--- src/rtl/jtframe_sdram_arb_pkg.sv ---
// Shared definitions for the four-port SDRAM bank arbiter.
// Covers the state encoding, the port count and owner width, and a one-hot decoder.
package jtframe_sdram_arb_pkg;

    localparam int NPORTS = 4;
    localparam int OWNW   = 2;

    typedef enum logic [1:0] {
        ST_IDLE = 2'd0,
        ST_REQ  = 2'd1,
        ST_DATA = 2'd2
    } arb_state_e;

    function automatic logic [OWNW-1:0] oh2idx(input logic [NPORTS-1:0] oh);
        logic [OWNW-1:0] idx;
        idx = '0;
        for (int i = 0; i < NPORTS; i++) begin
            if (oh[i]) idx = OWNW'(i);
        end
        return idx;
    endfunction

endpackage

--- src/rtl/jtframe_rr_pick.sv ---
// Combinational 4-way rotating-priority picker.
// The search starts one past the pointer and ends on the pointer itself.
module jtframe_rr_pick
    import jtframe_sdram_arb_pkg::*;
(
    input  logic [NPORTS-1:0] pending_i,
    input  logic [NPORTS-1:0] mask_i,
    input  logic [OWNW-1:0]   ptr_i,
    output logic [NPORTS-1:0] grant_o,
    output logic              valid_o
);

    logic [NPORTS-1:0] eff;
    logic [OWNW-1:0]   idx;
    logic              found;

    always_comb begin
        eff     = pending_i & ~mask_i;
        grant_o = '0;
        found   = 1'b0;
        idx     = '0;
        // k == NPORTS wraps back onto the pointer, so the last owner is tried last.
        for (int k = 1; k <= NPORTS; k++) begin
            idx = ptr_i + OWNW'(k);
            if (!found && eff[idx]) begin
                grant_o[idx] = 1'b1;
                found        = 1'b1;
            end
        end
        valid_o = found;
    end

endmodule

--- src/rtl/jtframe_sdram_rr_arb.sv ---
// Shares one SDRAM bank port between four slot managers, using rotating priority.
// Port 0 can optionally take fixed priority; a starvation limit bounds how long it can hold the bank.
module jtframe_sdram_rr_arb
    import jtframe_sdram_arb_pkg::*;
#(
    parameter int SDRAMW = 22,
    parameter bit PRIO0  = 1'b1,
    parameter int STARVE = 15
)(
    input  logic                  clk,
    input  logic                  rst_n,
    input  logic [3:0]            req_rd,
    input  logic [3:0]            req_wr,
    input  logic [4*SDRAMW-1:0]   req_addr,
    input  logic [63:0]           req_din,
    input  logic [7:0]            req_wrmask,
    output logic [3:0]            req_ack,
    output logic [3:0]            req_dst,
    output logic [3:0]            req_rdy,
    output logic [1:0]            owner,
    output logic                  busy,
    output logic                  sdram_rd,
    output logic                  sdram_wr,
    output logic [SDRAMW-1:0]     sdram_addr,
    output logic [15:0]           data_write,
    output logic [1:0]            sdram_wrmask,
    input  logic                  sdram_ack,
    input  logic                  data_dst,
    input  logic                  data_rdy,
    output arb_state_e            dbg_state_o
);

    localparam logic [3:0] STARVE_W = 4'(STARVE);

    arb_state_e        state_q;
    logic [OWNW-1:0]   owner_q;
    logic              rd_q, wr_q;
    logic [SDRAMW-1:0] addr_q;
    logic [15:0]       dout_q;
    logic [1:0]        mask_q;
    logic [3:0]        starve_q, starve_d;

    logic [3:0]        pend, own_mask, rr_mask, rr_gnt, win_oh;
    logic              rr_vld, win_vld, starved, oth_pend, arb_now, win_wr;
    logic [OWNW-1:0]   win_idx;

    always_comb begin
        pend     = req_rd | req_wr;
        oth_pend = |pend[3:1];
        starved  = (starve_q == STARVE_W) && oth_pend;
        own_mask = (state_q == ST_DATA) ? (4'b0001 << owner_q) : 4'b0000;
        rr_mask  = own_mask | ((PRIO0 && starved) ? 4'b0001 : 4'b0000);
    end

    jtframe_rr_pick u_pick (
        .pending_i (pend),
        .mask_i    (rr_mask),
        .ptr_i     (owner_q),
        .grant_o   (rr_gnt),
        .valid_o   (rr_vld)
    );

    // Port 0 priority looks at raw pending, so a port 0 that keeps requesting is re-granted back to back.
    always_comb begin
        if (PRIO0 && pend[0] && !starved) begin
            win_oh  = 4'b0001;
            win_vld = 1'b1;
        end else begin
            win_oh  = rr_gnt;
            win_vld = rr_vld;
        end
        win_idx = oh2idx(win_oh);
        win_wr  = req_wr[win_idx];
        arb_now = (state_q == ST_DATA) ? data_rdy : (state_q != ST_REQ);

        starve_d = starve_q;
        if (!oth_pend) begin
            starve_d = 4'd0;
        end else if (arb_now && win_vld) begin
            if (win_idx == 2'd0)
                starve_d = (starve_q == STARVE_W) ? starve_q : starve_q + 4'd1;
            else
                starve_d = 4'd0;
        end
    end

    always_ff @(posedge clk) begin
        if (!rst_n) begin
            state_q  <= ST_IDLE;
            owner_q  <= 2'd3;
            rd_q     <= 1'b0;
            wr_q     <= 1'b0;
            addr_q   <= '0;
            dout_q   <= '0;
            mask_q   <= 2'b11;
            starve_q <= 4'd0;
        end else begin
            starve_q <= starve_d;
            case (state_q)
                ST_REQ: begin
                    if (sdram_ack) begin
                        rd_q    <= 1'b0;
                        wr_q    <= 1'b0;
                        state_q <= ST_DATA;
                    end
                end
                default: begin
                    if (arb_now) begin
                        if (win_vld) begin
                            owner_q <= win_idx;
                            rd_q    <= !win_wr;
                            wr_q    <= win_wr;
                            addr_q  <= req_addr[win_idx*SDRAMW +: SDRAMW];
                            dout_q  <= req_din[win_idx*16 +: 16];
                            mask_q  <= win_wr ? req_wrmask[win_idx*2 +: 2] : 2'b11;
                            state_q <= ST_REQ;
                        end else begin
                            state_q <= ST_IDLE;
                        end
                    end
                end
            endcase
        end
    end

    // Controller strobes reach only the current owner, and only in the state that expects them.
    assign req_ack = (sdram_ack && state_q == ST_REQ)  ? (4'b0001 << owner_q) : 4'b0000;
    assign req_dst = (data_dst  && state_q == ST_DATA) ? (4'b0001 << owner_q) : 4'b0000;
    assign req_rdy = (data_rdy  && state_q == ST_DATA) ? (4'b0001 << owner_q) : 4'b0000;

    assign owner        = owner_q;
    assign busy         = (state_q != ST_IDLE);
    assign sdram_rd     = rd_q;
    assign sdram_wr     = wr_q;
    assign sdram_addr   = addr_q;
    assign data_write   = dout_q;
    assign sdram_wrmask = mask_q;
    assign dbg_state_o  = state_q;

endmodule

--- config.mk ---
export PLATFORM = asap7
export DESIGN_NAME = jtframe_sdram_rr_arb
export DESIGN_NICKNAME = d
export VERILOG_FILES = /design/src/rtl/jtframe_sdram_arb_pkg.sv /design/src/rtl/jtframe_rr_pick.sv /design/src/rtl/jtframe_sdram_rr_arb.sv
export SDC_FILE = /design/constraint.sdc
export NUM_CORES = 1
export LEC_CHECK = 0
export BUFFER_PORTS_ARGS = -buffer_cell BUFx4_ASAP7_75t_R
export CORE_MARGIN = 1.2
export CORE_UTILIZATION = 35
export CORNER = TC
export CTS_CLUSTER_DIAMETER = 8
export CTS_CLUSTER_SIZE = 30
export DETAILED_ROUTE_END_ITERATION = 8
export MAX_ROUTING_LAYER = M5
export PLACE_DENSITY = 0.66
export SYNTH_ARGS = -nofsm -noshare
export SYNTH_HDL_FRONTEND = slang
export SYNTH_SLANG_ARGS = --single-unit
--- constraint.sdc ---
# times in ps, capacitances in fF
create_clock -name clk -period 360 [get_ports clk]
set_clock_uncertainty 20 [all_clocks]
set_input_delay 18 -clock clk [delete_from_list [all_inputs] [get_ports clk]]
set_output_delay 18 -clock clk [all_outputs]
set_load 5 [all_outputs]
==> metrics.yaml, run 1 <==
outcome: "finished with violations"
violations: "setup timing"
drt_iter0_markers: 75
first_global_vias: 5928
rr_worst_depth: 10
drc: 0
yosysWarnings: 1
track_usage_pct: 13.0
yosysUniqueCellTypes: 28
final_util_pct: 56.3
cts_inserted_buffers: 5
ir_worst_vdd_v: 0.00235
fill_cells: 900
root_buffer: "BUFx4"
ios: 232
core_region_area_um2: 164
nets: 981
rows: 47
start_util_pct: 36.2
layout_min_cycle_time_ps: 387
cp-start-kind: "flip-flop"
p_per_area_nw_per_um2: 7030
crit_required_ps: 396
instances_no_fill: 902
diodes: 0
worstHoldStart: "req_din[4]"
die_x_um: 15.4
placedInstanceArea_um2: 87.6
pre_cts_ws_ps: -34.0
cts.path.max_buffers: 2
gp_congestion: 0.591
via_per_inst: 6.88
cts_tree: "done"
leakagePower_uw: 0.0972
clk_latency_ps: 60
wl_um: 2050
critical_path_class: "reg2reg"
synth.avg_cell_area_um2: 0.112
r2r_setup_slack_ps: -27
port_buffers: 231
cap_violations: 0
tightest_slew_ps: 99.9
clk_pin_slew_ps: 29
cp.arrival_ps: 423
htreeDepth: 2
worst_slack_ps: -26.8
ys_seq_area_share_pct: 24.5
synth_cells: 531
die_h_um: 15.4
fmax_mhz: 2590
ant_nets: 0
dp.cells: 867
cts_sinks: 50
dr.pass1.iters: 4
holdPathEnd: "data_write[4]"
drv_slew: 0
fin_area_um2: 92.5
syn_area_um2: 59.5
finalHoldViolations: 0
rr_endpoint: "starve_q[0]"
r2r-start: "owner[0]"
grt_pass1_wl_um: 3070
final.period_utilization_pct: 107
worstPathMaxFanout: 6
die_area_um2: 238
synth_fp_nets: 704
rsz0062_at_grt: "yes"
hold_class: "in2reg"
dpl.hpwl_um: 1560
vias: 6208
ys_ff_latch: 50
grt_start_max_net_pins: 46
critPathCaptureType: "flip-flop"
drive_above_1_share_pct: 74.0
syn2layout_area_growth_pct: 55.5
worstHoldPathCells: 4
wire_per_inst_um: 2.28
setup_viol: 47
holdWs_ps: 3.99
max_slew_margin_pct: 68.8
overflow: 0
## stage by stage
stage,setup TNS (ps),total power [uW]
floorplan,-790,428
global placement,-1004,546
detailed placement,-1134,547
CTS,-665,645
global route,-1088,671
finish,-726,651
## placed cells by master, fill, tap and decap left out, drive strengths merged
cell type and instances:
OA211 9, OAI21 6, AND3 14, OA21 120, OR3 11, OR2 7, AO32 1, AO21 51
INV 52, NAND2 13, AOI21 6, MAJ 1, OA33 2, AOI211 1, AND2 90, DFFHQN 50
OR4 6, OA22 37, AND4 3, BUF 319, AO221 4, NOR2 5
## per-layer routing
layer	routed length, um	GRT usage (%)	up-vias
M7	0	-	-
M4	188	2.70	157
M3	923	19.2	475
M5	178	5.36	0
M1	-	-	2395
M2	762	21.5	3181
M6	0	-	0
## timing repair
| action | CTS | global route |
|---|---|---|
| hold buffers | 6 | 0 |
| pin swaps | 12 | 5 |
| cloned | 5 | 2 |
| setup endpoints to repair | 48 | 48 |
| gates resized for setup | 26 | 20 |
| setup buffers | 10 | 6 |
| hold endpoints to repair | 4 | 0 |
## cell usage after synthesis
| cell type | n | area share (%) |
|---|---|---|
| MAJx2 | 1 | 0.22 |
| AND4x1 | 3 | 0.51 |
| AO221x1 | 4 | 0.98 |
| OAI21x1 | 6 | 1.2 |
| NOR2x1 | 5 | 0.74 |
| AOI211x1 | 1 | 0.29 |
| NAND2x1 | 13 | 1.9 |
| AND2x2 | 89 | 13 |
| AO21x1 | 49 | 7.2 |
| AOI21x1 | 6 | 1.2 |
| OR3x1 | 11 | 1.6 |
| BUFx12f | 1 | 0.44 |
| OR4x1 | 6 | 1.0 |
| AND3x1 | 14 | 2.1 |
| OA33x2 | 2 | 0.49 |
| INVx2 | 1 | 0.098 |
| OR2x2 | 7 | 1.0 |
| BUFx6f | 1 | 0.25 |
| INVx1 | 50 | 3.7 |
| AO21x2 | 2 | 0.34 |
| BUFx3 | 12 | 1.8 |
| DFFHQNx1 | 50 | 25 |
| OA22x2 | 37 | 9.1 |
| AND2x4 | 1 | 0.25 |
| BUFx2 | 29 | 3.6 |
| OA211x2 | 9 | 1.8 |
| OA21x2 | 120 | 21 |
| AO32x1 | 1 | 0.20 |
## worst max-delay path by stage
stage | cells past startpoint | endpoint | start
6_report | 10 | starve_q[0] | owner[0]
5_1_grt | 11 | sdram_wr | starve_q[0]
4_1_cts | 11 | starve_q[0] | owner[0]
3_5_place_dp | 9 | sdram_wrmask[1] | starve_q[2]
3_3_place_gp | 9 | sdram_wrmask[1] | starve_q[2]
2_1_floorplan | 10 | sdram_wrmask[0] | starve_q[3]
## logic make-up (layout without fill, tap and decap cells)
logic type | count (synthesis) | in the layout | share of synthesized area (%)
flip-flops | 50 | 50 | 24.5
AND/OR/NAND/NOR | 149 | 149 | 22.2
buffers and inverters | 94 | 371 | 9.78
AO/OA/AOI/OAI | 237 | 237 | 43.3
adder cells (fa/ha/maj) | 1 | 1 | 0.221
## flip-flops by register name, indices dropped and copies added (netlist names)
name and flops:
owner 2, dbg_state_o 2, data_write 16, sdram_wr 1, sdram_wrmask 2, sdram_rd 1, sdram_addr 22, starve_q 4
## report_power, final
group	switching, uW	internal, uW
sequential	6.78	191
combinational	155	212
clock	55.0	31.7
total	217	434
## worst max-delay path: stages, from the launching register on
cell and delay [ps]:
DFFHQNx1 71, BUFx6f 29, OR3x1 34, AO21x1 27, OA211x2 40, AO21x2 39, BUFx6f 27, BUFx6f 18
AND2x4 18, AO21x1 22, OA211x2 36
## cell type report
type                            count  area, um^2  share of cell area [%]
Inverter                           51        2.26                    2.44
Sequential cell                    50        14.6                    15.8
Multi-Input combinational cell    387        39.7                    42.9
Timing Repair Buffer              313        32.5                    35.2
Clock inverter                      1      0.0729                  0.0788
Clock buffer                        6       0.627                   0.678
Tap cell                           94        2.74                    2.96
No activity file was read; power rests on OpenSTA's default activity.
==> run 2: changes to the inputs <==
--- a/config.mk
+++ b/config.mk
@@ -14,6 +14,7 @@
 export DETAILED_ROUTE_END_ITERATION = 8
 export MAX_ROUTING_LAYER = M5
 export PLACE_DENSITY = 0.66
+export SKIP_LAST_GASP = 1
 export SYNTH_ARGS = -nofsm -noshare
 export SYNTH_HDL_FRONTEND = slang
 export SYNTH_SLANG_ARGS = --single-unit
==> run 2 against run 1 <==
The flow still finishes with violations (setup timing); first-iteration DRC count is 13% lower; via count down 1.0%; worst setup slack lost 1.6 ps; register-to-register slack got worse by 2 ps; critical path depth is 1 higher; cell count shrank 0.33%; largest cell class unchanged; largest power group unchanged.
==> metrics.yaml, run 2 (synthesis results as in run 1) <==
worst_slack_ps: -28.4  # -1.62 ps
max_slew_margin_pct: 69.3  # +0.54 points
finalHoldViolations: 0  # unchanged
gp_congestion: 0.591  # unchanged
holdPathEnd: "sdram_rd"
slowest_delay_ps: 71  # about the same
fin_area_um2: 91.7  # -0.88%
fmax_mhz: 2570  # -0.42%
hold_class: "in2reg"
clockPowerShare_pct: 13.5  # +0.2 points
die_h_um: 15.4  # unchanged
maxUsedRoutingLayer: "M5"
largest_register_ffs: 22  # unchanged
instances_no_fill: 899  # -0.33%
cts_inserted_buffers: 5  # unchanged
switching_share_pct: 33.3  # about the same
worstHoldPathCells: 4  # unchanged
fill_cells: 908  # +0.89%
cap_violations: 0  # unchanged
cts_sinks: 50  # unchanged
grt_start_max_net_pins: 46  # unchanged
setup_viol: 46  # -2.1%
rr_worst_depth: 11  # +1
drt_iter0_markers: 65  # -13%
cp_slowest_cell: "DFFHQNx1"
htreeDepth: 2  # unchanged
nets: 978  # -0.31%
syn2layout_area_growth_pct: 54.1
seq_power_share_pct: 30.6  # +0.3 points
ios: 232  # unchanged
clk_pin_slew_ps: 29  # about the same
route.m4.wl_um: 184  # -2.1%
ant_nets: 0  # unchanged
comb_power_share_pct: 55.9  # -0.4 points
track_usage_pct: 13.0  # -0.033 points
final_common_cell: "BUFx4"
start_util_pct: 36.2  # unchanged
leakagePower_uw: 0.0959  # -1.3%
r2r-start: "owner[0]"
most-common-layout-cells: "236 x BUFx4, 120 x OA21x2, 89 x AND2x2"
worstPathMaxFanout: 7  # +1
p_int_uw: 430  # -0.88%
overflow: 0  # unchanged
p_sw_uw: 215  # -0.85%
wire_per_inst_um: 2.26  # -0.59%
ir_worst_vdd_v: 0.00210  # -11%
rsz0062_at_grt: "yes"
outcome: "finished with violations"
violations: "setup timing"
clk_latency_ps: 60  # about the same
crit_buf_inv: 3  # unchanged
dr_wl_m3_um: 909  # -1.5%
wl_um: 2030  # -0.93%
rows: 47  # unchanged
port_buffers: 231  # unchanged
worstPathCellList: "BUFx6f > OR4x1 > OA21x2 > AO21x2 > AO21x2 > AO21x2 > BUFx6f > BUFx6f > AND2x4 > AO21x1 > OA211x2"
crit_family: "compound AO/OA/AOI/OAI gates"
cts.path.max_buffers: 2  # unchanged
placedInstanceArea_um2: 87.6  # unchanged
dr.pass1.iters: 4  # unchanged
critical_path_class: "reg2reg"
m2_length_um: 760  # -0.26%
critPathCaptureType: "flip-flop"
die_x_um: 15.4  # unchanged
drive_above_1_share_pct: 73.7  # -0.35 points
worstHoldStart: "req_wr[1]"
final.period_utilization_pct: 108  # +0.45 points
vias: 6146  # -1.0%
die_area_um2: 238  # unchanged
cts_tree: "done"
layout_min_cycle_time_ps: 388  # +1.62 ps
cp-start-kind: "flip-flop"
p_per_area_nw_per_um2: 7030  # about the same
root_buffer: "BUFx4"
tightest_slew_ps: 98.2  # -1.71 ps
drc: 0  # unchanged
first_global_vias: 5904  # -0.40%
r2r_setup_slack_ps: -28  # -2 ps
diodes: 0  # unchanged
grt_pass1_wl_um: 3060  # -0.26%
cp.arrival_ps: 425  # +2 ps
rr_endpoint: "starve_q[0]"
dp.cells: 867  # unchanged
pre_cts_ws_ps: -34.0  # unchanged
crit_required_ps: 397  # about the same
core_region_area_um2: 164  # unchanged
drv_slew: 0  # unchanged
via_per_inst: 6.84  # -0.67%
final_util_pct: 55.8  # -0.50 points
dpl.hpwl_um: 1560  # unchanged
[run 2: cell types whose count changed in the layout (fill, tap and decap cells not counted), sizes merged]
| cell | previous run | this run |
|---|---|---|
| BUF | 319 | 316 |
[run 2: metal layers]
metal / up-vias / GRT usage, %
M6: 0 / -
M5: 0 / 5.36
M1: 2389 / -
M7: - / -
M3: 477 / 19.1
M2: 3119 / 21.5
M4: 161 / 2.73
[run 2: repair_timing]
action	CTS	global route
resized for setup	23	11
pin swaps	7	8
endpoints found under the hold margin	4	0
hold buffers	5	0
setup buffers	10	2
endpoints found under the setup margin	48	48
gates cloned	5	3
[run 2: metrics by stage]
| stage | total power [uW] | hold slack (ps) | TNS [ps] |
|---|---|---|---|
| after floorplan | 428 | 25.4 | -790 |
| after global placement | 546 | 45.1 | -1004 |
| after detailed placement | 547 | 47.2 | -1134 |
| after CTS | 644 | 0.000985 | -727 |
| after global routing | 666 | 0.571 | -1341 |
| final | 645 | 2.45 | -956 |
[run 2: worst max path at each step]
| stage | from | end | slack (ps) | cells past startpoint |
|---|---|---|---|---|
| after CTS | owner[0] | sdram_addr[5] | -20 | 10 |
| after global routing | starve_q[0] | sdram_wrmask[1] | -33 | 10 |
| after floorplan | starve_q[3] | sdram_wrmask[0] | -28 | 10 |
| after detailed placement | starve_q[2] | sdram_wrmask[1] | -34 | 9 |
| after global placement | starve_q[2] | sdram_wrmask[1] | -29 | 9 |
| final | owner[0] | starve_q[0] | -28 | 11 |
[run 2: worst register-to-register path, delay by kind of cell (launching register included)]
kind / cells / stage delay (ps)
AO/OA/AOI/OAI: 6 / 170
buffers and inverters: 3 / 73
flip-flops: 1 / 71
AND/OR/NAND/NOR: 2 / 51
[run 2: area by class of cell]
cell class | count | area [um^2] | share of cell area, %
inverters | 51 | 2.26 | 2.46
clock buffers | 6 | 0.627 | 0.684
repair buffers | 310 | 32.1 | 35.0
well taps | 94 | 2.74 | 2.99
flip-flops and latches | 50 | 14.6 | 15.9
multi-input cells | 387 | 39.4 | 42.9
clock inverters | 1 | 0.0729 | 0.0795
[run 2: power groups by stage]
stage                     clock network (uW)  logic, uW  registers [uW]
after CTS                               89.0        357             197
after detailed placement                   0        343             205
after global placement                     0        342             205
final                                   86.8        361             197
after floorplan                            0        224             204
after global routing                    93.1        374             198
==> run 3: changes to the inputs <==
--- a/config.mk
+++ b/config.mk
@@ -12,7 +12,6 @@
 export CTS_CLUSTER_DIAMETER = 8
 export CTS_CLUSTER_SIZE = 30
 export DETAILED_ROUTE_END_ITERATION = 8
-export MAX_ROUTING_LAYER = M5
 export PLACE_DENSITY = 0.66
 export SKIP_LAST_GASP = 1
 export SYNTH_ARGS = -nofsm -noshare
==> run 3 against run 2 <==
The run still ends with setup timing unresolved; hold slack worse by 1.1 ps; critical path depth up 2; power up 1.2%; wire length up 2.4%; worst setup slack better by 4.0 ps; sequential power about the same; first-iteration DRC count up 98%; count of clock-buffer cells in the layout down 1; clock power down 0.9%; critical endpoint is now sdram_wr; highest routed layer unchanged.
==> metrics.yaml, run 3 (synthesis results as in run 1) <==
cts_tree: "done"
root_buffer: "BUFx4"
worstPathCellList: "BUFx6f > OR4x1 > OA21x2 > AO21x2 > AO21x2 > BUFx3 > AOI21x1 > BUFx6f > BUFx6f > AO21x1 > OAI21x1 > BUFx3 > OAI21x1"
rows: 47  # unchanged
p_total_uw: 653  # +1.2%
r2r-start: "owner[0]"
drc: 0  # unchanged
largest_register_ffs: 22  # unchanged
finalHoldViolations: 0  # unchanged
htreeDepth: 2  # unchanged
critPathCaptureType: "flip-flop"
worst_slack_ps: -24.4  # +4.00 ps
crit_required_ps: 388  # -8 ps
route.m4.wl_um: 223  # +21%
m2_length_um: 720  # -5.3%
setup_viol: 48  # +4.3%
instances_no_fill: 947  # +5.3%
leakagePower_uw: 0.0988  # +3.0%
cp_slowest_cell: "DFFHQNx1"
crit_path_end: "sdram_wr"
outcome: "finished with violations"
clk_pin_slew_ps: 33  # +5 ps
gp_congestion: 0.556  # -5.9%
cp.depth: 13  # +2
dr.pass1.iters: 4  # unchanged
pre_cts_ws_ps: -35.4  # -1.32 ps
critPathLaunch: "owner[0]"
rr_worst_depth: 13  # +2
wire_per_inst_um: 2.20  # -2.8%
worstPathMaxFanout: 6  # -1
r2r_setup_slack_ps: -24  # +4 ps
slowest_delay_ps: 70  # about the same
die_x_um: 15.4  # unchanged
wl_um: 2080  # +2.4%
crit_buf_inv: 5  # +2
dp.cells: 867  # unchanged
cts_inserted_buffers: 5  # unchanged
crit_family: "compound AO/OA/AOI/OAI gates"
max_slew_margin_pct: 70.6  # +1.2 points
first_global_vias: 5953  # +0.83%
ant_nets: 0  # unchanged
overflow: 0  # unchanged
cap_violations: 0  # unchanged
critical_path_class: "reg2reg"
dr_wl_m3_um: 958  # +5.4%
nets: 1026  # +4.9%
cts_sinks: 50  # unchanged
most-common-layout-cells: "238 x BUFx4, 120 x OA21x2, 89 x AND2x2"
cp.arrival_ps: 413  # -12 ps
rr_endpoint: "sdram_wr"
drt_iter0_markers: 129  # +98%
rsz0062_at_grt: "yes"
violations: "setup timing"
final.period_utilization_pct: 107  # -1.1 points
core_region_area_um2: 164  # unchanged
clk_latency_ps: 60  # about the same
ios: 232  # unchanged
final_common_cell: "BUFx4"
dpl.hpwl_um: 1560  # +0.33%
drive_above_1_share_pct: 75.1  # +1.5 points
final_util_pct: 57.8  # +2.0 points
hold_class: "in2reg"
drv_slew: 0  # unchanged
cp-start-kind: "flip-flop"
start_util_pct: 36.2  # unchanged
crit_top_cell: "BUFx6f"
layout_min_cycle_time_ps: 384  # -4.00 ps
grt_start_max_net_pins: 46  # unchanged
port_buffers: 231  # unchanged
track_usage_pct: 9.86  # -3.1 points
vias: 6339  # +3.1%
fmax_mhz: 2600  # +1.0%
ir_worst_vdd_v: 0.00227  # +8.3%
cts.path.max_buffers: 2  # unchanged
diodes: 0  # unchanged
p_per_area_nw_per_um2: 6870  # -2.3%
die_area_um2: 238  # unchanged
via_per_inst: 6.69  # -2.1%
die_h_um: 15.4  # unchanged
syn2layout_area_growth_pct: 59.7
grt_pass1_wl_um: 3040  # -0.59%
tightest_slew_ps: 94.2  # -3.96 ps
## run 3: cell types whose count changed in the layout (fill, tap and decap cells not counted)
cell	delta
BUFx10	+1
BUFx2	+48
BUFx3	+2
BUFx4	+2
BUFx6f	-6
INVx5	+1
NAND2x1	+1
NAND2x2	-1
NOR2x1	-1
NOR2x2	+1
## run 3: layer usage
layer  vias to the layer above  track usage (%)  part of all wire (%)
M7                           -                0                     0
M6                           0                0                     0
M5                           0             5.19                   8.5
M4                         150             3.39                    11
M3                         458             19.4                    46
M2                        3246             20.1                    35
M1                        2485                -                     -
## run 3: area by class of cell
class | count | area (um^2)
inverter | 51 | 2.26
sequential | 50 | 14.6
clock buffer | 5 | 0.510
timing repair buffer | 358 | 35.4
tap | 94 | 2.74
multi-input combinational | 387 | 39.4
clock inverter | 2 | 0.175
fill | 909 | 69.4
## run 3: worst reg2reg max path, delay by kind of cell, from the launching register on
family,cells,stage delay (ps)
AND/OR/NAND/NOR,1,33
flip-flops,1,70
AO/OA/AOI/OAI,7,134
buffers and inverters,5,116
## run 3: how the worst min path moves through the flow
stage	from	end	slack [ps]	depth (start not counted)
global route	req_din[30]	data_write[14]	0.03	4
global placement	sdram_wr	sdram_wr	45	2
finish	req_din[37]	data_write[5]	1	4
floorplan	data_rdy	dbg_state_o[1]	25	2
CTS	req_din[4]	data_write[4]	0.5	4
detailed placement	sdram_wr	sdram_wr	44	2
## run 3: repair_timing
action                     CTS  global route
pin swaps                    6             9
hold endpoints to repair     4            22
resized for setup           10            16
setup endpoints to repair   48            48
hold buffers                 6            46
gates cloned                 2             6
setup buffers                6             7
## run 3: metrics by stage
stage	hold WS (ps)	cell area, um^2	TNS [ps]
after global routing	0.0257	95.0	-1286
after global placement	45.1	87.6	-1002
after CTS	0.483	89.8	-841
after floorplan	25.4	59.6	-790
final	1.38	95.0	-850
after detailed placement	43.8	87.6	-1191
## run 3: power by group
group / internal [uW] / total [uW] / switching (uW)
Combinational: 214 / 370 / 156
Sequential: 191 / 197 / 6.75
Clock: 28.4 / 86.0 / 57.6
